## config.mk

```make
export PLATFORM = ihp-sg13g2
export DESIGN_NAME = estagio_mem_acesso
export DESIGN_NICKNAME = d
export VERILOG_FILES = /design/src/rtl/estagio_mem_acesso_pkg.sv /design/src/rtl/estagio_mem_acesso_registrador_mem_wb.sv /design/src/rtl/estagio_mem_acesso.sv
export SDC_FILE = /design/constraint.sdc
export NUM_CORES = 1
export LEC_CHECK = 0
export CAP_MARGIN = 20
export CORE_UTILIZATION = 46
export DETAILED_ROUTE_END_ITERATION = 16
export DONT_BUFFER_PORTS = 1
export GPL_ROUTABILITY_DRIVEN = 0
export MAX_ROUTING_LAYER = Metal4
export PLACE_DENSITY = 0.62
export SLEW_MARGIN = 30
export SYNTH_ARGS = -nofsm -noshare
export SYNTH_HDL_FRONTEND = slang
export SYNTH_SLANG_ARGS = --single-unit
```

## constraint.sdc

```tcl
create_clock -name clock -period 1 [get_ports clock]
set_input_delay 0.05 -clock clock [delete_from_list [all_inputs] [get_ports clock]]
set_output_delay 0.05 -clock clock [all_outputs]
set_load 0.02 [all_outputs]
```

## src/rtl/estagio_mem_acesso_pkg.sv

```systemverilog
// rtl/estagio_mem_acesso_pkg.sv - shared types and constants for the MEM stage
// Contents: FSM state encoding, default widths, MEM/WB control bundle and its bubble value.
package estagio_mem_acesso_pkg;

    localparam int DATA_W_PADRAO  = 32;
    localparam int REG_W_PADRAO   = 5;
    localparam int TIMEOUT_PADRAO = 16;

    typedef enum logic {
        IDLE = 1'b0,
        WAIT = 1'b1
    } estado_t;

    typedef struct packed {
        logic regWrite;
        logic memToReg;
    } ctrl_wb_t;

    // A bubble must never write the register file nor select memory data.
    localparam ctrl_wb_t CTRL_WB_BOLHA = '{regWrite: 1'b0, memToReg: 1'b0};

endpackage

```

## src/rtl/estagio_mem_acesso_registrador_mem_wb.sv

```systemverilog
// rtl/estagio_mem_acesso_registrador_mem_wb.sv - MEM/WB pipeline register with load enable and bubble
// Ports: clock, reset (sync, active-high), carga (load), bolha (insert bubble, wins over carga),
//        ctrlIn/regDestIn/aluOutIn/memDataIn -> ctrlOut/regDest/aluOut/memData.
module registrador_mem_wb
    import estagio_mem_acesso_pkg::*;
#(
    parameter int DATA_W = DATA_W_PADRAO,
    parameter int REG_W  = REG_W_PADRAO
) (
    input  logic              clock,
    input  logic              reset,
    input  logic              carga,
    input  logic              bolha,
    input  ctrl_wb_t          ctrlIn,
    input  logic [REG_W-1:0]  regDestIn,
    input  logic [DATA_W-1:0] aluOutIn,
    input  logic [DATA_W-1:0] memDataIn,
    output ctrl_wb_t          ctrlOut,
    output logic [REG_W-1:0]  regDest,
    output logic [DATA_W-1:0] aluOut,
    output logic [DATA_W-1:0] memData
);

    always_ff @(posedge clock) begin
        if (reset || bolha) begin
            ctrlOut <= CTRL_WB_BOLHA;
            regDest <= '0;
            aluOut  <= '0;
            memData <= '0;
        end else if (carga) begin
            ctrlOut <= ctrlIn;
            regDest <= regDestIn;
            aluOut  <= aluOutIn;
            memData <= memDataIn;
        end
    end

endmodule

```

## src/rtl/estagio_mem_acesso.sv

```systemverilog
// rtl/estagio_mem_acesso.sv - MIPS MEM stage: branch resolve, data-memory handshake, MEM/WB register
// Ports: clock, reset (sync, active-high); EX/MEM inputs (pcDesvioIn, pcJumpIn, aluOutIn, reg2In,
//        zeroIn, branchIn, jumpIn, memReadIn, memWriteIn, memToRegIn, regWriteIn, regDestIn);
//        front-end redirect (ctrlDesvio, pcAlvo) and stall; data memory (memReq, memWe, memAddr,
//        memWData, memRData, memAck); MEM/WB outputs (wb*); error pulses (erroAlinhamento, erroTimeout).
module estagio_mem_acesso
    import estagio_mem_acesso_pkg::*;
#(
    parameter int DATA_W  = DATA_W_PADRAO,
    parameter int REG_W   = REG_W_PADRAO,
    parameter int TIMEOUT = TIMEOUT_PADRAO
) (
    input  logic              clock,
    input  logic              reset,
    input  logic [DATA_W-1:0] pcDesvioIn,
    input  logic [DATA_W-1:0] pcJumpIn,
    input  logic [DATA_W-1:0] aluOutIn,
    input  logic [DATA_W-1:0] reg2In,
    input  logic              zeroIn,
    input  logic              branchIn,
    input  logic              jumpIn,
    input  logic              memReadIn,
    input  logic              memWriteIn,
    input  logic              memToRegIn,
    input  logic              regWriteIn,
    input  logic [REG_W-1:0]  regDestIn,
    output logic              ctrlDesvio,
    output logic [DATA_W-1:0] pcAlvo,
    output logic              stall,
    output logic              memReq,
    output logic              memWe,
    output logic [DATA_W-1:0] memAddr,
    output logic [DATA_W-1:0] memWData,
    input  logic [DATA_W-1:0] memRData,
    input  logic              memAck,
    output logic              wbRegWrite,
    output logic              wbMemToReg,
    output logic [REG_W-1:0]  wbRegDest,
    output logic [DATA_W-1:0] wbAluOut,
    output logic [DATA_W-1:0] wbMemData,
    output logic              erroAlinhamento,
    output logic              erroTimeout
);

    localparam int CW = (TIMEOUT > 2) ? $clog2(TIMEOUT) : 1;
    localparam logic [CW-1:0] CONT_ULTIMO = CW'(TIMEOUT - 1);

    estado_t       estado;
    logic [CW-1:0] contador;

    logic     acesso;
    logic     desalinhado;
    logic     reqIdle;
    logic     fimTimeout;
    logic     captura;
    ctrl_wb_t ctrlWbIn;
    ctrl_wb_t ctrlWbOut;
    logic [DATA_W-1:0] dadoCaptura;

    assign acesso      = memReadIn | memWriteIn;
    assign desalinhado = acesso & (aluOutIn[1:0] != 2'b00);
    assign reqIdle     = (estado == IDLE) & acesso & ~desalinhado;

    // Upstream holds its inputs while stalled, so address/data are simply passed through.
    assign memAddr  = aluOutIn;
    assign memWData = reg2In;
    assign memWe    = memWriteIn;
    assign pcAlvo   = jumpIn ? pcJumpIn : pcDesvioIn;

    assign ctrlDesvio = ~reset & ((branchIn & zeroIn) | jumpIn);
    assign memReq     = ~reset & ((estado == WAIT) | reqIdle);

    // The last unacknowledged WAIT cycle still drives memReq but releases the stall.
    assign fimTimeout = (estado == WAIT) & ~memAck & (contador == CONT_ULTIMO);
    assign stall      = memReq & ~memAck & ~fimTimeout;

    // Everything that is not a capture becomes a bubble in MEM/WB.
    assign captura     = ((estado == IDLE) & ~acesso) | (memReq & memAck);
    assign dadoCaptura = (memReq & memAck & ~memWriteIn) ? memRData : '0;
    assign ctrlWbIn    = '{regWrite: regWriteIn, memToReg: memToRegIn};

    always_ff @(posedge clock) begin
        if (reset) begin
            estado          <= IDLE;
            contador        <= '0;
            erroAlinhamento <= 1'b0;
            erroTimeout     <= 1'b0;
        end else begin
            erroAlinhamento <= (estado == IDLE) & desalinhado;
            erroTimeout     <= fimTimeout;
            case (estado)
                IDLE: begin
                    if (reqIdle && !memAck) begin
                        estado   <= WAIT;
                        contador <= CW'(1);
                    end
                end
                WAIT: begin
                    if (memAck || fimTimeout) begin
                        estado   <= IDLE;
                        contador <= '0;
                    end else begin
                        contador <= contador + CW'(1);
                    end
                end
                default: begin
                    estado   <= IDLE;
                    contador <= '0;
                end
            endcase
        end
    end

    registrador_mem_wb #(
        .DATA_W (DATA_W),
        .REG_W  (REG_W)
    ) u_mem_wb (
        .clock     (clock),
        .reset     (reset),
        .carga     (captura),
        .bolha     (~captura),
        .ctrlIn    (ctrlWbIn),
        .regDestIn (regDestIn),
        .aluOutIn  (aluOutIn),
        .memDataIn (dadoCaptura),
        .ctrlOut   (ctrlWbOut),
        .regDest   (wbRegDest),
        .aluOut    (wbAluOut),
        .memData   (wbMemData)
    );

    assign wbRegWrite = ctrlWbOut.regWrite;
    assign wbMemToReg = ctrlWbOut.memToReg;

endmodule

```

==> flow_metrics.py, run 1 <==
metrics = {
    "power_and_ir_drop": {
        "leakage_nw": 388,
        "vdd_drop_max_mv": 11.4,
        "power_density_nw_per_um2": 871,
    },
    "worst_setup_path": {
        "worst_ep_arrival_time_ns": 0.95,
        "crit_chain": "buf_8 > inv_2 > nor3_2 > nor4_2 > buf_2",
        "required_ns": 0.95,
        "cp-start-kind": "flop",
        "crit_slowest_cell": "dfrbpq_2",
        "critical_path.max_fanout": 5,
        "path_class": "reg -> out",
        "cp_slowest_stage_delay_ns": 0.21,
        "cp-end-kind": "primary output",
    },
    "floorplan": {
        "start_util": 0.468,
        "dieArea_um2": 22500,
        "dieHeight_um": 150,
        "coreArea_um2": 13000,
        "ios": 348,
        "fp-row-count": 30,
        "die_width_um": 150,
        "taps": 0,
    },
    "global_routing": {
        "grt_pass1_wl_um": 20000,
        "antenna_found_initial": 0,
        "grtUsageTotal": 0.119,
        "grt_pass1_vias": 2326,
        "grt-ovfl-total": 0,
        "grt_max_degree": 34,
    },
    "sta": {
        "relSlewSlack": 0.905,
        "finClkSkew_ns": 0.00295,
        "worstMarginPinSlew_ns": 0.239,
        "drv_fanout": 1,
        "fin_ws_ns": -0.00388,
        "hold_violations": 0,
        "fin_crit_ns": 1.00,
        "fmax_mhz": 996,
        "finalCritPeriodShare": 1.00,
        "rsz0062_at_grt": "yes",
        "final_max_slew_viol_count": 0,
        "setup_viol_count_final": 1,
    },
    "detailed_routing": {
        "drt-vias-per-instance": 5.05,
        "route.detailed.drc": 0,
        "vias": 2111,
        "detail_route.wl_per_cell_um": 34.6,
        "drtPass1Iterations": 6,
        "drt-initial-drc-count": 66,
        "ant_nets": 0,
        "wl_um": 14500,
    },
    "synth": {
        "yosysWarningCount": 1,
        "syn_inst": 300,
        "ys_ff_latch": 78,
        "seq_area_frac_synth": 0.630,
        "syn-mean-instance-area_um2": 20.2,
        "yosysUniqueCellTypes": 24,
        "synth_area_um2": 6070,
    },
    "clock_tree": {
        "cts_buffers": 17,
        "htreeDepth": 4,
        "clk_pin_slew_ns": 0.03,
        "clk_path_buf_depth": 2,
        "cts_sinks": 78,
        "cts_tree": "done",
        "clockRootBuffer": "buf_4",
        "clock_latency_ns": 0.32,
    },
    "place": {
        "io_buffer_count": 0,
        "place_area_um2": 6130,
        "dp_hpwl_um": 10700,
        "place_inst": 313,
    },
    "worst_hold_path": {
        "hp-class": "in -> reg",
    },
    "layout": {
        "fin_cells": 418,
        "utilization": 0.610,
        "nNetsFinal": 593,
        "diodes": 0,
        "design_area_um2": 7910,
        "drive_gt1_frac": 0.0933,
        "area_growth_pct": 30.3,
    },
    "run_status": {
        "failed_checks": "max-fanout violations, negative setup slack",
        "status": "finished, violations left",
    },
    "job": {
        "maxCapViolCount": 0,
    },
}
[report_power, final]
part	total (mW)	internal [mW]	switching, mW
Clock	1.99	1.21	0.784
Combinational	0.497	0.292	0.205
Sequential	4.40	4.32	0.0730
[sequential cells by signal (all words and copies together) (netlist names)]
register / count
u_mem_wb.memData: 32
u_mem_wb.ctrlOut: 2
erroTimeout: 1
u_mem_wb.aluOut: 32
estado: 1
erroAlinhamento: 1
u_mem_wb.regDest: 5
contador: 4
[cells by family after synthesis]
family | after synthesis | synth area share
multiplexers | 32 | 0.0957
flip-flops | 78 | 0.630
AND/OR/NAND/NOR | 97 | 0.145
other | 1 | 0.00120
XOR/XNOR | 3 | 0.00718
AO/OA/AOI/OAI | 8 | 0.0149
buffers and inverters | 81 | 0.106
[synth_stat cells]
cell	number	area [um2]
buf_1	73	530
mux2_1	32	581
nor4_1	3	32.7
nor2_2	1	10.9
xnor2_1	2	29.0
a22oi_1	5	54.2
inv_1	3	16.3
tiehi	1	7.26
a21oi_1	1	9.07
nor2_1	12	87.1
a21oi_2	1	14.5
or2_2	1	10.9
buf_8	3	70.8
and2_1	32	290
xor2_1	1	14.5
nand2b_1	1	9.07
nor3_1	2	18.1
a21o_1	1	12.7
nor2b_1	41	372
dfrbpq_1	78	3820
nand2_1	1	7.26
nor4_2	1	21.8
nand3_1	2	18.1
buf_4	2	29.0
[worst max-delay path: cells and delay by family, from the launching register on]
| kind | cells | cell delay, ns |
|---|---|---|
| buffers and inverters | 3 | 0.23 |
| AND/OR/NAND/NOR | 2 | 0.18 |
| flip-flops | 1 | 0.21 |
[layout make-up]
type                    instances  area, um2
clock buffers                  17        392
clock inverters                 2       10.9
fillers                       585       5050
inverters                       3       18.1
multi-input cells             140       1610
flip-flops and latches         78       3830
tie cells                      78        566
repair buffers                100       1480
[timing repair]
action                                 in CTS  in global routing
endpoints found under the hold margin      78                  0
pin swaps                                   2                  2
resized for setup                          12                  1
hold buffers                               77                  0
setup buffers                               8                  2
setup endpoints to repair                   9                 10
[metrics by stage]
step	hold WS, ns	power (mW)	TNS [ns]	setup WS (ns)
detailed placement	0.100	4.73	-0.496	-0.0697
global placement	0.100	4.73	0	0.124
finish	0.0242	6.89	-0.00388	-0.00388
global route	0.0126	7.11	-0.0966	-0.0753
floorplan	0.111	4.83	0	0.0931
CTS	0.00819	6.94	0	0.00337
[layer usage]
layer | global-route usage | wire [um] | vias to the layer above
Metal1 | - | - | 1117
Metal2 | 0.222 | 8110 | 923
Metal3 | 0.126 | 6040 | 71
Metal4 | 0.00558 | 302 | 0
Metal5 | - | 0 | -
[worst paths after layout]
check | startpoint | end | slack [ns] | cells after the start
setup reg to reg | estado$_SDFF_PP0_ | u_mem_wb.aluOut[25]$_SDFFE_PP0P_ | 0.03 | 6
hold reg to reg | contador[3]$_SDFFE_PP0P_ | erroTimeout$_SDFF_PP0_ | 0.34 | 2
setup / recovery | estado$_SDFF_PP0_ | stall | -0.004 | 5
hold / removal | aluOutIn[1] | contador[3]$_SDFFE_PP0P_ | 0.02 | 4
[cell usage in the layout, fill, tap and decap left out, drive strengths merged]
cell type,synthesis,routed
a21o,1,1
nor4,4,4
a22oi,5,5
and2,32,32
nor2b,41,41
nand3,2,2
or2,1,1
dlygate4sd3,0,77
tiehi,1,78
a21oi,2,2
nand2,1,1
buf,78,40
xnor2,2,2
nor3,2,2
xor2,1,1
mux2,32,32
nor2,13,13
inv,3,5
dfrbpq,78,78
nand2b,1,1
No activity file was read; power rests on OpenSTA's default activity.
==> run 2, diff against run 1 <==
--- a/config.mk
+++ b/config.mk
@@ -6,12 +6,12 @@
 export NUM_CORES = 1
 export LEC_CHECK = 0
 export CAP_MARGIN = 20
-export CORE_UTILIZATION = 46
+export CORE_UTILIZATION = 52
 export DETAILED_ROUTE_END_ITERATION = 16
 export DONT_BUFFER_PORTS = 1
 export GPL_ROUTABILITY_DRIVEN = 0
 export MAX_ROUTING_LAYER = Metal4
-export PLACE_DENSITY = 0.62
+export PLACE_DENSITY = 0.69
 export SLEW_MARGIN = 30
 export SYNTH_ARGS = -nofsm -noshare
 export SYNTH_HDL_FRONTEND = slang
==> run 2 against run 1 <==
The run ends with max-fanout violations unresolved. Sequential share of layout area decreased by 0.64 points. Combinational power rose by 4.4%. Global-route usage rose by 1.7 points. Register-to-register slack about the same. Die area shrank 8.9%. Core utilization increased by 9.4 points. Clock-buffer cell count unchanged. Non-clock buffer count up 8. Sequential cell count unchanged. Via count up 5.4%. Clock skew rose by 0.00092 ns. Critical endpoint unchanged.
==> flow_metrics.py, run 2 (synthesized netlist as in run 1, its figures left out) <==
metrics = {
    "layout": {
        "top_regs": "u_mem_wb.aluOut (32), u_mem_wb.memData (32), u_mem_wb.regDest (5)",
        "design_area_um2": 8010,
        "layout_common_cells": "tiehi, dlygate4sd3_1, dfrbpq_1",
        "drive_gt1_frac": 0.0986,
        "multi_input_comb_area_um2": 1610,
        "area_growth_pct": 32.0,
        "n_fill_cell": 457,
        "utilization": 0.704,
        "layout_commonest_cell": "tiehi",
        "nNetsFinal": 601,
        "diodes": 0,
        "regArea_um2": 3830,
        "fin_cells": 426,
    },
    "floorplan": {
        "dieHeight_um": 143,
        "coreArea_um2": 11400,
        "dieArea_um2": 20500,
        "start_util": 0.533,
        "fp-row-count": 28,
        "die_width_um": 143,
        "ios": 348,
        "taps": 0,
    },
    "sta": {
        "final_max_slew_viol_count": 0,
        "finClkSkew_ns": 0.00386,
        "fmax_mhz": 1000,
        "fin_crit_ns": 0.998,
        "relSlewSlack": 0.898,
        "fin_ws_ns": 0.00233,
        "hold_violations": 0,
        "worstMarginPinSlew_ns": 0.256,
        "finalCritPeriodShare": 0.998,
        "whs_ns": 0.0348,
        "rsz0062_at_grt": "yes",
        "drv_fanout": 1,
        "setup_viol_count_final": 0,
        "setup_tns_ns": 0,
    },
    "place": {
        "place_inst": 315,
        "io_buffer_count": 0,
        "dp_hpwl_um": 10800,
        "place_area_um2": 6170,
        "place_ws_ns": 0.0748,
    },
    "clock_tree": {
        "clk_path_buf_depth": 2,
        "cts_tree": "done",
        "clockRootBuffer": "buf_4",
        "clock_latency_ns": 0.33,
        "cts_buffers": 17,
        "clk_pin_slew_ns": 0.03,
        "cts_sinks": 78,
        "htreeDepth": 4,
    },
    "worst_setup_path": {
        "crit_slowest_cell": "dfrbpq_2",
        "cp-start-kind": "flop",
        "cp-end-kind": "primary output",
        "path_depth": 5,
        "worst_ep_arrival_time_ns": 0.95,
        "critical_path.max_fanout": 3,
        "path_delay_family": "buffers and inverters",
        "path_class": "reg -> out",
        "reg2reg_depth": 8,
        "crit_buf_inv": 3,
        "cp_slowest_stage_delay_ns": 0.20,
        "crit_chain": "buf_8 > inv_8 > nor3_2 > nor4_2 > buf_2",
        "required_ns": 0.95,
    },
    "detailed_routing": {
        "ant_nets": 0,
        "wl_um": 15100,
        "drt-vias-per-instance": 5.22,
        "detail_route.wl_per_cell_um": 35.4,
        "vias": 2224,
        "drt-initial-drc-count": 107,
        "drtPass1Iterations": 4,
        "route.detailed.drc": 0,
    },
    "run_status": {
        "status": "finished, violations left",
        "failed_checks": "max-fanout violations",
    },
    "global_routing": {
        "grt-ovfl-total": 0,
        "grt_max_degree": 34,
        "antenna_found_initial": 0,
        "grt_pass1_vias": 2326,
        "grt_pass1_wl_um": 20500,
        "grtUsageTotal": 0.136,
    },
    "power_and_ir_drop": {
        "p_total_mw": 6.89,
        "leakage_nw": 283,
        "power_density_nw_per_um2": 861,
        "vdd_drop_max_mv": 11.8,
    },
    "job": {
        "maxCapViolCount": 0,
    },
    "worst_hold_path": {
        "min_delay_path_depth": 4,
        "hp-class": "in -> reg",
    },
}
## run 2: path summary, 6_finish.rpt
| path | startpoint | to | slack (ns) |
|---|---|---|---|
| worst min-delay path | reset | u_mem_wb.aluOut[20]$_SDFFE_PP0P_ | 0.03 |
| worst max register to register | contador[1]$_SDFFE_PP0P_ | contador[3]$_SDFFE_PP0P_ | 0.02 |
| worst max-delay path | estado$_SDFF_PP0_ | stall | 0.002 |
| worst min register to register | contador[3]$_SDFFE_PP0P_ | erroTimeout$_SDFF_PP0_ | 0.35 |
## run 2: cell type report
| type | instances | area share |
|---|---|---|
| Multi-Input combinational cell | 140 | 0.201 |
| Tie cell | 78 | 0.0707 |
| Inverter | 3 | 0.00362 |
| Clock buffer | 17 | 0.0489 |
| Timing Repair Buffer | 108 | 0.196 |
| Clock inverter | 2 | 0.00136 |
| Sequential cell | 78 | 0.478 |
## run 2: repair_timing
item                                    CTS  global route
setup buffers                            12             5
gates resized for setup                  11             9
hold buffers                             75             1
endpoints found under the setup margin    1            31
hold endpoints to repair                 78             2
gates cloned                              0             0
pin swaps                                 3             5
## run 2: power by group
| part | internal, mW | switching [mW] |
|---|---|---|
| registers | 4.32 | 0.0712 |
| logic | 0.304 | 0.215 |
| clock network | 1.21 | 0.769 |
## run 2: tightest hold or removal path, stage by stage
cell     delay (ns)
nor2_1         0.03
a22oi_1        0.09
buf_4          0.13
nor2b_1        0.03
## run 2: per-layer routing
layer,wire length [um],global-route usage,vias to the layer above
Metal1,-,-,1136
Metal2,8450,0.255,1020
Metal3,6300,0.145,68
Metal4,352,0.00456,0
Metal5,0,-,-
==> run 3, diff against run 2 <==
--- a/config.mk
+++ b/config.mk
@@ -6,12 +6,12 @@
 export NUM_CORES = 1
 export LEC_CHECK = 0
 export CAP_MARGIN = 20
-export CORE_UTILIZATION = 52
+export CORE_UTILIZATION = 60
 export DETAILED_ROUTE_END_ITERATION = 16
 export DONT_BUFFER_PORTS = 1
 export GPL_ROUTABILITY_DRIVEN = 0
 export MAX_ROUTING_LAYER = Metal4
-export PLACE_DENSITY = 0.69
+export PLACE_DENSITY = 0.78
 export SLEW_MARGIN = 30
 export SYNTH_ARGS = -nofsm -noshare
 export SYNTH_HDL_FRONTEND = slang
==> run 3 against run 2 <==
The flow finishes with violations (max-fanout violations, negative setup slack). Sequential share of layout area fell by 2.1 points. Highest routed layer unchanged. Setup slack got worse by 0.096 ns. Wire length increased by 36%. Cell count grew 2.3%. Sequential cell count unchanged. Core utilization grew 15 points. Die area shrank 10%.
==> flow_metrics.py, run 3 (synthesized netlist as in run 1, its figures left out) <==
metrics = {
    "detailed_routing": {
        "drt-vias-per-instance": 6.42,
        "ant_nets": 0,
        "vias": 2800,
        "drtPass1Iterations": 4,
        "wl_um": 20500,
        "wl_metal3_um": 8180,
        "detail_route.wl_per_cell_um": 46.9,
        "metal4WireLength_um": 1750,
        "drt-initial-drc-count": 256,
        "route.detailed.drc": 0,
        "routedLengthmetal2_um": 10500,
    },
    "clock_tree": {
        "cts_tree": "done",
        "cts_buffers": 17,
        "clk_path_buf_depth": 2,
        "htreeDepth": 4,
        "clock_latency_ns": 0.34,
        "clk_pin_slew_ns": 0.03,
        "clockRootBuffer": "buf_4",
        "cts_sinks": 78,
    },
    "sta": {
        "setup_viol_count_final": 30,
        "rsz0062_at_grt": "yes",
        "fin_ws_ns": -0.0941,
        "final_max_slew_viol_count": 0,
        "relSlewSlack": 0.884,
        "hold_violations": 0,
        "worstMarginPinSlew_ns": 0.291,
        "whs_ns": 0.100,
        "finClkSkew_ns": 0.00924,
        "finalCritPeriodShare": 1.09,
        "drv_fanout": 1,
        "fin_crit_ns": 1.09,
        "fmax_mhz": 914,
    },
    "floorplan": {
        "ios": 348,
        "dieArea_um2": 18400,
        "start_util": 0.618,
        "coreArea_um2": 9810,
        "dieHeight_um": 136,
        "fp-row-count": 26,
        "taps": 0,
        "die_width_um": 136,
    },
    "layout": {
        "area_growth_pct": 37.9,
        "drive_gt1_frac": 0.154,
        "layout_commonest_cell": "tiehi",
        "nNetsFinal": 611,
        "utilization": 0.853,
        "diodes": 0,
        "top_regs": "u_mem_wb.aluOut (32), u_mem_wb.memData (32), u_mem_wb.regDest (5)",
        "layout_common_cells": "tiehi, dlygate4sd3_1, dfrbpq_1",
        "n_fill_cell": 227,
    },
    "run_status": {
        "status": "finished, violations left",
        "failed_checks": "max-fanout violations, negative setup slack",
    },
    "worst_setup_path": {
        "path_class": "reg -> out",
        "cp_slowest_stage_delay_ns": 0.19,
        "cp-end-kind": "primary output",
        "worst_ep_arrival_time_ns": 1.04,
        "cp-start-kind": "flop",
        "crit_chain": "nand3_1 > nor3_2 > buf_2 > nor4_2 > buf_2",
        "required_ns": 0.95,
        "crit_slowest_cell": "dfrbpq_2",
        "critical_path.max_fanout": 2,
        "crit_path_frequent_cell": "buf_2",
    },
    "worst_hold_path": {
        "hp-class": "in -> out",
    },
    "global_routing": {
        "grt_max_degree": 34,
        "use_metal4": 0.00644,
        "antenna_found_initial": 0,
        "grt_pass1_wl_um": 24700,
        "grt_pass1_vias": 2692,
        "gr-usage-metal3": 0.193,
        "grtUsageTotal": 0.182,
        "grt-ovfl-total": 0,
        "busiest_layer": "Metal2",
        "use_metal2": 0.342,
    },
    "place": {
        "io_buffer_count": 0,
        "dp_hpwl_um": 11100,
    },
    "power_and_ir_drop": {
        "power_density_nw_per_um2": 852,
        "vdd_drop_max_mv": 7.36,
        "leakage_nw": 189,
    },
    "job": {
        "maxCapViolCount": 0,
    },
}
run 3: final timing paths:
kind,start,end,slack (ns),cells after the start
setup / recovery,contador[0]$_SDFFE_PP0P_,stall,-0.09,5
hold reg to reg,contador[3]$_SDFFE_PP0P_,erroTimeout$_SDFF_PP0_,0.38,2
hold / removal,aluOutIn[11],memAddr[11],0.10,0
setup reg to reg,contador[0]$_SDFFE_PP0P_,contador[3]$_SDFFE_PP0P_,-0.06,7
run 3: power by group:
part / internal, mW / switching, mW
registers: 4.32 / 0.0762
logic: 0.355 / 0.269
clock network: 1.21 / 0.897
total: 5.89 / 1.24
run 3: area by class of cell:
class                   count  area [um2]  area share
flip-flops and latches     78        3830       0.457
inverters                   3        30.8     0.00369
clock inverters             2        10.9     0.00130
multi-input cells         140        1680       0.201
clock buffers              17         392      0.0468
repair buffers            118        1860       0.222
tie cells                  78         566      0.0676
run 3: repair_timing:
| item | 4_1_cts | 5_1_grt |
|---|---|---|
| resized for setup | 12 | 58 |
| hold endpoints to repair | 78 | 0 |
| hold buffers | 77 | 0 |
| setup buffers | 16 | 16 |
| cloned | 0 | 0 |
| pin swaps | 3 | 10 |
| setup endpoints to repair | 1 | 72 |
run 3: worst max-delay path, delay by kind of cell (launching register included):
family	cells	cell delay, ns
buf+inv	2	0.22
flops	1	0.19
simple gates	3	0.30
run 3: metrics by stage:
| step | setup slack (ns) | TNS (ns) | instances | cell area (um2) | power (mW) |
|---|---|---|---|---|---|
| 5_1_grt | -0.129 | -2.71 | 436 | 8370 | 7.28 |
| 3_5_place_dp | 0.0788 | 0 | 314 | 6130 | 4.73 |
| 2_1_floorplan | 0.0931 | 0 | 377 | 6630 | 4.83 |
| 4_1_cts | -0.000542 | -0.000542 | 426 | 7960 | 6.90 |
| 3_3_place_gp | 0.119 | 0 | 314 | 6130 | 4.73 |
| 6_report | -0.0941 | -0.965 | 436 | 8370 | 7.13 |
run 3: metal layers:
metal   up-vias  part of all wire
Metal1     1158                 -
Metal5        -                 0
Metal3      239              0.40
Metal2     1403              0.51
Metal4        0             0.086
